### config.mk
export PLATFORM = asap7
export DESIGN_NAME = puf_challenge_sequencer_flat
export DESIGN_NICKNAME = d
export VERILOG_FILES = /design/src/rtl/puf_challenge_sequencer_if.sv /design/src/rtl/puf_challenge_sequencer.sv /design/src/flat_wrapper.sv
export SDC_FILE = /design/constraint.sdc
export NUM_CORES = 1
export LEC_CHECK = 0
export ABC_AREA = 1
export BUFFER_PORTS_ARGS = -buffer_cell BUFx2_ASAP7_75t_R
export CAP_MARGIN = 10
export CORE_MARGIN = 1.5
export CORE_UTILIZATION = 65
export CORNER = WC
export DETAILED_ROUTE_END_ITERATION = 6
export PLACE_DENSITY = 0.87
export SYNTH_ARGS = -nofsm -noshare
export SYNTH_HDL_FRONTEND = slang
export SYNTH_SLANG_ARGS = --single-unit
### constraint.sdc
# times in ps, capacitances in fF
create_clock -name clk -period 640 [get_ports clk]
set_input_delay 128 -clock clk [delete_from_list [all_inputs] [get_ports clk]]
set_output_delay 128 -clock clk [all_outputs]
set_load 1 [all_outputs]
### src/rtl/puf_challenge_sequencer_if.sv
// Host-side start/challenge handshake and measurement result bundle
// for the ring-oscillator PUF challenge sequencer.
interface puf_challenge_sequencer_if #(
    parameter int SEL_W = 3,
    parameter int CNT_W = 8,
    parameter int NBITS = 8
);
    logic             start;
    logic [SEL_W-1:0] challenge;
    logic             busy;
    logic             resp_valid;
    logic [NBITS-1:0] response;
    logic             tie;
    logic [CNT_W-1:0] cnt_a_last;
    logic [CNT_W-1:0] cnt_b_last;

    modport master (
        output start, challenge,
        input  busy, resp_valid, response, tie, cnt_a_last, cnt_b_last
    );

    modport slave (
        input  start, challenge,
        output busy, resp_valid, response, tie, cnt_a_last, cnt_b_last
    );
endinterface

### src/rtl/puf_challenge_sequencer.sv
// Sequences NBITS timed ring-oscillator race measurements per start and
// shifts each A-vs-B comparison into the response register.
module puf_challenge_sequencer #(
    parameter int SEL_W  = 3,
    parameter int CNT_W  = 8,
    parameter int SETTLE = 4,
    parameter int WINDOW = 64,
    parameter int NBITS  = 8
) (
    input  logic                      clk,
    input  logic                      rst_n,
    puf_challenge_sequencer_if.slave  host,
    input  logic                      ro_a,
    input  logic                      ro_b,
    output logic                      ro_en,
    output logic [SEL_W-1:0]          sel
);
    localparam int IDX_W   = (NBITS > 1) ? $clog2(NBITS) : 1;
    localparam int TMR_MAX = (SETTLE > WINDOW) ? SETTLE : WINDOW;
    localparam int TMR_W   = $clog2(TMR_MAX + 1);

    typedef enum logic [2:0] {
        S_IDLE,
        S_SETTLE,
        S_MEASURE,
        S_COMPARE,
        S_DONE
    } state_t;

    state_t           state;
    logic [SEL_W-1:0] base;
    logic [IDX_W-1:0] idx;
    logic [TMR_W-1:0] tmr;
    logic [CNT_W-1:0] cnt_a;
    logic [CNT_W-1:0] cnt_b;
    logic [2:0]       sync_a;
    logic [2:0]       sync_b;
    logic             edge_a;
    logic             edge_b;

    logic             busy_r;
    logic             resp_valid_r;
    logic [NBITS-1:0] response_r;
    logic             tie_r;
    logic [CNT_W-1:0] cnt_a_last_r;
    logic [CNT_W-1:0] cnt_b_last_r;

    // Inputs are masked by the registered enable so that activity while the
    // banks are disabled can never reach the counters, even through the
    // synchronizer latency at the start of a window.
    always_ff @(posedge clk or posedge rst_n) begin
        if (rst_n) begin
            sync_a <= '0;
            sync_b <= '0;
        end else begin
            sync_a <= {sync_a[1:0], ro_a & ro_en};
            sync_b <= {sync_b[1:0], ro_b & ro_en};
        end
    end

    assign edge_a = sync_a[1] & ~sync_a[2];
    assign edge_b = sync_b[1] & ~sync_b[2];

    always_ff @(posedge clk or posedge rst_n) begin
        if (rst_n) begin
            state        <= S_IDLE;
            base         <= '0;
            idx          <= '0;
            tmr          <= '0;
            cnt_a        <= '0;
            cnt_b        <= '0;
            ro_en        <= 1'b0;
            sel          <= '0;
            busy_r       <= 1'b0;
            resp_valid_r <= 1'b0;
            response_r   <= '0;
            tie_r        <= 1'b0;
            cnt_a_last_r <= '0;
            cnt_b_last_r <= '0;
        end else begin
            resp_valid_r <= 1'b0;
            unique case (state)
                S_IDLE: begin
                    if (host.start) begin
                        base       <= host.challenge;
                        sel        <= host.challenge;
                        idx        <= '0;
                        tmr        <= '0;
                        response_r <= '0;
                        tie_r      <= 1'b0;
                        cnt_a      <= '0;
                        cnt_b      <= '0;
                        busy_r     <= 1'b1;
                        state      <= S_SETTLE;
                    end
                end
                S_SETTLE: begin
                    if (tmr == TMR_W'(SETTLE - 1)) begin
                        tmr   <= '0;
                        ro_en <= 1'b1;
                        state <= S_MEASURE;
                    end else begin
                        tmr <= tmr + 1'b1;
                    end
                end
                S_MEASURE: begin
                    if (edge_a && (cnt_a != '1)) begin
                        cnt_a <= cnt_a + 1'b1;
                    end
                    if (edge_b && (cnt_b != '1)) begin
                        cnt_b <= cnt_b + 1'b1;
                    end
                    if (tmr == TMR_W'(WINDOW - 1)) begin
                        tmr   <= '0;
                        ro_en <= 1'b0;
                        state <= S_COMPARE;
                    end else begin
                        tmr <= tmr + 1'b1;
                    end
                end
                S_COMPARE: begin
                    response_r[idx] <= (cnt_a > cnt_b);
                    if (cnt_a == cnt_b) begin
                        tie_r <= 1'b1;
                    end
                    cnt_a_last_r <= cnt_a;
                    cnt_b_last_r <= cnt_b;
                    cnt_a        <= '0;
                    cnt_b        <= '0;
                    if (idx == IDX_W'(NBITS - 1)) begin
                        resp_valid_r <= 1'b1;
                        state        <= S_DONE;
                    end else begin
                        idx   <= idx + 1'b1;
                        sel   <= base + SEL_W'(idx) + SEL_W'(1);
                        state <= S_SETTLE;
                    end
                end
                S_DONE: begin
                    busy_r <= 1'b0;
                    state  <= S_IDLE;
                end
                default: begin
                    state <= S_IDLE;
                end
            endcase
        end
    end

    assign host.busy       = busy_r;
    assign host.resp_valid = resp_valid_r;
    assign host.response   = response_r;
    assign host.tie        = tie_r;
    assign host.cnt_a_last = cnt_a_last_r;
    assign host.cnt_b_last = cnt_b_last_r;
endmodule

### src/flat_wrapper.sv
// flat-port wrapper written by rule: the top's interface ports become plain ports
module puf_challenge_sequencer_flat 
#(
    parameter int SEL_W  = 3,
    parameter int CNT_W  = 8,
    parameter int SETTLE = 4,
    parameter int WINDOW = 64,
    parameter int NBITS  = 8
)
  (clk, rst_n, ro_a, ro_b, ro_en, sel, host_start, host_challenge, host_busy, host_resp_valid, host_response, host_tie, host_cnt_a_last, host_cnt_b_last);
  puf_challenge_sequencer_if #(.SEL_W(SEL_W), .CNT_W(CNT_W), .NBITS(NBITS)) host_i ();
  input  logic clk;
  input  logic rst_n;
  input  logic ro_a;
  input  logic ro_b;
  output logic ro_en;
  output logic [SEL_W-1:0] sel;
  input wire logic [$bits(host_i.start)-1:0] host_start;
  input wire logic [$bits(host_i.challenge)-1:0] host_challenge;
  output wire logic [$bits(host_i.busy)-1:0] host_busy;
  output wire logic [$bits(host_i.resp_valid)-1:0] host_resp_valid;
  output wire logic [$bits(host_i.response)-1:0] host_response;
  output wire logic [$bits(host_i.tie)-1:0] host_tie;
  output wire logic [$bits(host_i.cnt_a_last)-1:0] host_cnt_a_last;
  output wire logic [$bits(host_i.cnt_b_last)-1:0] host_cnt_b_last;
  assign host_i.start = host_start;
  assign host_i.challenge = host_challenge;
  assign host_busy = host_i.busy;
  assign host_resp_valid = host_i.resp_valid;
  assign host_response = host_i.response;
  assign host_tie = host_i.tie;
  assign host_cnt_a_last = host_i.cnt_a_last;
  assign host_cnt_b_last = host_i.cnt_b_last;
  puf_challenge_sequencer #(.SEL_W(SEL_W), .CNT_W(CNT_W), .SETTLE(SETTLE), .WINDOW(WINDOW), .NBITS(NBITS)) u_core (.clk(clk), .rst_n(rst_n), .host(host_i), .ro_a(ro_a), .ro_b(ro_b), .ro_en(ro_en), .sel(sel));
endmodule
==> metrics.csv, run 1 <==
metric,value,unit
DR DRC count,0,
CP Class,register to register,
clock-pin slew on the worst setup and hold paths,59,ps
#FFs+latches synth,69,
TNS Setup,0,ps
cell accounting for the most synthesized area,DFFASRHQNx1,
startpoint of the worst hold path,host_challenge[0],
post-DP HPWL,773,µm
worst skew pair latency,97,ps
PD cells,1790,nW/µm²
"critical path, cell by cell","INVx4, AND3x1, BUFx2, NOR2x1, AO21x1",
Clock Sink Count,69,
Tot GR Track Use,7.76,%
most common cell in the netlist,INVx1,
Initial DRC Count,114,
Syn-to-layout area delta,13.1,%
via count,3982,
number of antenna cells inserted,0,
first-pass iteration count of the detailed router,4,
vias in the first global route,3796,
IO Pins,39,
achievable clock frequency,1.94,GHz
DRT Wirelength,1.00,mm
highest ir drop seen on vdd,0.799,mV
CP peak stage delay,154,ps
"antenna viol nets, final",0,
chip height,12.7,µm
Gate Count Post-Synth,446,
Starting Density,66.7,%
crit path capture type,register,
Worst slew margin,14.2,%
Post-CTS Setup Bufs,0,
Resized cells post-CTS,0,
Filler cells,479,
Finished Cell Area,69.0,µm²
final hold slack,51.9,ps
RR Endpoint,u_core.host.cnt_b_last[5],
first-pass GRT wire length,1.69,mm
"Primary FF master, synth",DFFASRHQNx1,
Tightest Pin Transition,275,ps
total CTS buffers,9,
crit path DAT,604,ps
R2R cell count,5,
CP Launch Point,u_core.state[1],
Cell Rows,35,
Slew Limit Fails,0,
CTS root buf,BUFx2,
Post-CTS Hold Buffers,0,
via/cell ratio,6.36,
RD Place Congestion,0.568,
Hold Path Sink,u_core.base[0],
M3 WL,511,µm
TritonCTS clock tree,done,
fraction of layout cells with a size suffix above 1,19.6,%
RSZ-0062 raised after global routing,false,
Avg WL per Cell,1.60,µm
worst-path fanout max,24,
top area cells in the synthesized netlist,"DFFASRHQNx1 43%, NAND2x1 7.7%, NOR2x1 7.3%",
Hold WC Path Type,input pin to register,
DRT M2 WL,375,µm
synthesized cell area,61.0,µm²
Worst Setup Start Kind,register,
ys async rst share,100,%
nets,560,
largest net degree at the start of global routing,59,
IO buf count,38,
reg-to-reg startpoint,u_core.state[1],
average size of a mapped cell,0.137,µm²
# Max-Cap Violations,0,
Post-synth top cells,"77 x INVx1, 69 x DFFASRHQNx1, 54 x NAND2x1",
Synth top area share,42.9,%
Die ar.,161,µm²
leakage,747,nW
Placed Area,67.6,µm²
Hold Fails Final Rpt,0,
H-Tree Level Count,3,
maximum clock path buffer count,2,
core area,91.3,µm²
Die W,12.7,µm
status,"finished, final reports clean",
Layout Skew,10.5,ps
period utilization,80.5,%
"Slowest-stage cell, CP",DFFASRHQNx1,
CP Data Required Time,729,ps
DR WL M4,92,µm
Yosys cell types,41,
Yosys warning total,1,
total grt overflow,0,
r2r setup slk,125,ps
Hold Crit Depth,2,
"Min Clock Period, post-route",515,ps
setup violators final,0,
register area share after synthesis,42.9,%
==> critical path: cells and delay by family, from the launching register on <==
| family | cells | cell delay [ps] |
|---|---|---|
| AOI/OAI and AO/OA | 1 | 39 |
| and+or+nand+nor | 2 | 154 |
| buffers and inverters | 2 | 157 |
| DFF | 1 | 154 |
==> metal layers <==
| metal | up-vias | part of all wire (%) | track usage [%] |
|---|---|---|---|
| M4 | 32 | 9.2 | 1.86 |
| M5 | 0 | 2.3 | 2.04 |
| M1 | 1547 | - | - |
| M7 | - | 0 | 0 |
| M6 | 0 | 0 | 0 |
| M3 | 231 | 51 | 16.3 |
| M2 | 2172 | 37 | 17.6 |
==> layout make-up <==
cell class | count | area [µm²] | share of cell area, %
repair buffers | 42 | 3.06 | 4.44
clock inverters | 5 | 0.423 | 0.613
tie cells | 69 | 3.02 | 4.38
multi-input cells | 276 | 29.4 | 42.7
well taps | 70 | 2.04 | 2.96
flip-flops and latches | 69 | 26.2 | 37.9
inverters | 84 | 3.94 | 5.71
clock buffers | 11 | 0.904 | 1.31
==> flip-flops by register name (all words and copies together), names as in the netlist, 3 cells and up <==
name                    cells
u_core.sel                  3
u_core.idx                  3
u_core.cnt_b                8
u_core.host.response        8
u_core.base                 3
u_core.sync_b               3
u_core.cnt_a                8
u_core.state                3
u_core.sync_a               3
u_core.host.cnt_a_last      8
u_core.host.cnt_b_last      8
u_core.tmr                  7
==> through the flow <==
step | power, mW | std cells | setup slack [ps] | util (%)
6_report | 0.124 | 626 | 125 | 75.5
5_1_grt | 0.128 | 626 | 110 | 75.5
4_1_cts | 0.124 | 626 | 130 | 75.5
3_5_place_dp | 0.0700 | 610 | 141 | 74.0
3_3_place_gp | 0.0700 | 610 | 156 | 74.0
2_1_floorplan | 0.0690 | 514 | 197 | -
==> layout by cell type (no fill, tap or decap), drive strengths merged, types with 6 or more instances in the layout <==
cell,instances
AND2,11
AND3,18
AO21,42
AO221,6
AOI21,12
BUF,53
DFFASRHQN,69
INV,89
NAND2,56
NAND3,17
NOR2,53
NOR3,10
OA21,10
OAI21,14
TIEHI,69
==> power by group <==
part / switching, mW / internal, mW
Sequential: 0 / 0.0621
Combinational: 0.00451 / 0.000607
Clock: 0.0362 / 0.0195
Total: 0.0407 / 0.0822
==> how the worst max path moves through the flow <==
stage | end | slack, ps | cells past startpoint
detailed placement | u_core.host.cnt_b_last[5] | 141 | 5
floorplan | u_core.base[0] | 197 | 1
global placement | u_core.host.cnt_a_last[0] | 156 | 4
CTS | u_core.host.cnt_b_last[5] | 130 | 5
global route | u_core.host.cnt_b_last[5] | 110 | 5
finish | u_core.host.cnt_b_last[5] | 125 | 5
==> cell families after synthesis <==
| logic type | after synthesis | share of synthesized area, % |
|---|---|---|
| xor+xnor | 9 | 2.39 |
| simple gates | 170 | 28.5 |
| fa+ha+maj | 5 | 1.20 |
| flops | 69 | 42.9 |
| compound gates | 92 | 16.2 |
| buf+inv | 100 | 8.75 |
| other cells | 1 | 0.0718 |
(Power assumes the default switching activity.)
==> inputs of run 2 (changes only) <==
- CORE_UTILIZATION: 65 -> 60
- PLACE_DENSITY: 0.87 -> 0.82
- clock period: 640 -> 500 ps (I/O delays scaled with it)
==> metrics.csv, run 2 (same netlist as run 1, synthesis figures left out) <==
metric,value,unit,change
# Max-Cap Violations,0,,unchanged
RD Place Congestion,0.544,,was 0.568
Worst Setup Start Kind,register,,unchanged
Hold WC Path Type,input pin to register,,unchanged
area of the multi-input gates,29.4,µm²,unchanged
Post-CTS Setup Bufs,0,,unchanged
total CTS buffers,9,,unchanged
Layout Skew,10.3,ps,was 10.5 ps
Slew Limit Fails,0,,unchanged
post-DP HPWL,767,µm,was 773 µm
most frequent cells in the layout,"76 x INVx1, 69 x DFFASRHQNx1, 69 x TIEHIx1, 59 x BUFx2, 54 x NAND2x1",,"was 76 x INVx1, 69 x DFFASRHQNx1, 69 x TIEHIx1, 54 x NAND2x1, 52 x BUFx2"
IO Pins,39,,unchanged
period utilization,92.5,%,was 80.5%
H-Tree Level Count,3,,unchanged
maximum clock path buffer count,2,,unchanged
"commonest non-fill, non-tap cell in the layout",INVx1,,unchanged
largest net degree at the start of global routing,46,,was 59
PD cells,2400,nW/µm²,was 1790 nW/µm²
Syn-to-layout area delta,15.1,%,was 13.1%
"CP delay by family, top",simple AND/OR/NAND/NOR gates,,was buffers and inverters
vias in the first global route,3651,,was 3796
Avg WL per Cell,1.56,µm,was 1.60 µm
Filler cells,515,,was 479
Worst slew margin,35.3,%,was 14.2%
Starting Density,62.4,%,was 66.7%
highest ir drop seen on vdd,1.20,mV,was 0.799 mV
Post-CTS Hold Buffers,0,,unchanged
fraction of layout cells with a size suffix above 1,21.0,%,was 19.6%
core area,97.6,µm²,was 91.3 µm²
IO buf count,38,,unchanged
Tot GR Track Use,7.50,%,was 7.76%
DRT Wirelength,996,µm,was 1.00 mm
Die W,13.1,µm,was 12.7 µm
Cell Rows,36,,was 35
setup violators final,0,,unchanged
achievable clock frequency,2.16,GHz,was 1.94 GHz
worst-path fanout max,13,,was 24
Resized cells post-CTS,0,,unchanged
DR DRC count,0,,unchanged
via/cell ratio,6.21,,was 6.36
CP Data Required Time,566,ps,was 729 ps
Tightest Pin Transition,207,ps,was 275 ps
first-pass iteration count of the detailed router,4,,unchanged
Sequential Area,26.2,µm²,unchanged
via count,3959,,was 3982
Initial DRC Count,112,,was 114
chip height,13.1,µm,was 12.7 µm
Overall Power,169,µW,was 124 µW
RSZ-0062 raised after global routing,false,,unchanged
number of antenna cells inserted,0,,unchanged
worst skew pair latency,96,ps,was 97 ps
TritonCTS clock tree,done,,unchanged
TNS Setup,0,ps,unchanged
worst path bufs/invs,2,,unchanged
"Min Clock Period, post-route",463,ps,was 515 ps
CTS root buf,BUFx2,,unchanged
CP Class,register to register,,unchanged
most numerous cell on the critical path,NAND2x1,,
crit path capture type,register,,unchanged
"Slowest-stage cell, CP",DFFASRHQNx1,,unchanged
"critical path, cell by cell","NAND2x1, INVx1, NAND2x2, INVx2, OAI21x1, NAND3x1, NAND2x1",,"was INVx4, AND3x1, BUFx2, NOR2x1, AO21x1"
total grt overflow,0,,unchanged
Hold Fails Final Rpt,0,,unchanged
Die ar.,171,µm²,was 161 µm²
clock-pin slew on the worst setup and hold paths,53,ps,was 59 ps
status,"finished, final reports clean",,unchanged
first-pass GRT wire length,1.67,mm,was 1.69 mm
CP peak stage delay,122,ps,was 154 ps
"antenna viol nets, final",0,,unchanged
nets,570,,was 560
crit path DAT,528,ps,was 604 ps
Clock Sink Count,69,,unchanged
leakage,778,nW,was 747 nW
-- run 2: through the flow --
| stage | instances | util, % | hold slack [ps] | worst slack, ps | cell area (µm²) |
|---|---|---|---|---|---|
| after global placement | 622 | 70.2 | 68.7 | 58.7 | 68.6 |
| after CTS | 638 | 71.8 | 21.6 | 41.1 | 70.1 |
| after floorplan | 514 | - | 67.2 | 85.3 | 63.9 |
| after global routing | 638 | 71.8 | 14.1 | 14.1 | 70.1 |
| after detailed placement | 622 | 70.2 | 69.3 | 46.4 | 68.6 |
| final | 638 | 71.8 | 24.1 | 37.4 | 70.1 |
-- run 2: final timing paths --
| kind | startpoint | endpoint | slack (ps) | depth (start not counted) |
|---|---|---|---|---|
| max | u_core.state[0] | u_core.cnt_a[0] | 37 | 7 |
| min | ro_b | u_core.sync_b[0] | 24 | 2 |
| max reg2reg | u_core.state[0] | u_core.cnt_a[0] | 37 | 7 |
| min reg2reg | u_core.sync_a[1] | u_core.sync_a[2] | 64 | 1 |
| max in group asynchronous | rst_n | u_core.host.cnt_b_last[5] | 306 | 3 |
| min in group asynchronous | rst_n | u_core.host.cnt_a_last[6] | 44 | 2 |
-- run 2: cell type report --
cell class,count,area share [%]
repair buffers,52,5.61
well taps,72,2.99
flip-flops and latches,69,37.3
inverters,84,5.61
multi-input cells,276,41.9
clock buffers,12,1.77
clock inverters,4,0.478
tie cells,69,4.30
-- run 2: worst reg2reg max path: cells and delay by family, from the launching register on --
| kind | cells | stage delay, ps |
|---|---|---|
| simple gates | 4 | 160 |
| compound gates | 1 | 62 |
| buf+inv | 2 | 89 |
| flops | 1 | 122 |
-- run 2: power by group --
part / internal [mW] / leakage [nW] / switching, mW / total (mW)
Sequential: 0.0794 / 148 / 0 / 0.0796
Clock: 0.0358 / 25.6 / 0.0458 / 0.0816
Combinational: 0.000921 / 604 / 0.00577 / 0.00729
Total: 0.116 / 778 / 0.0516 / 0.169
-- run 2: metal layers --
layer / vias up / wire, µm / track usage (%)
M1: 1566 / - / -
M2: 2165 / 382 / 17.9
M3: 203 / 493 / 14.7
M4: 25 / 96 / 2.30
M5: 0 / 23 / 1.80
M6: 0 / 0 / 0
M7: - / 0 / 0
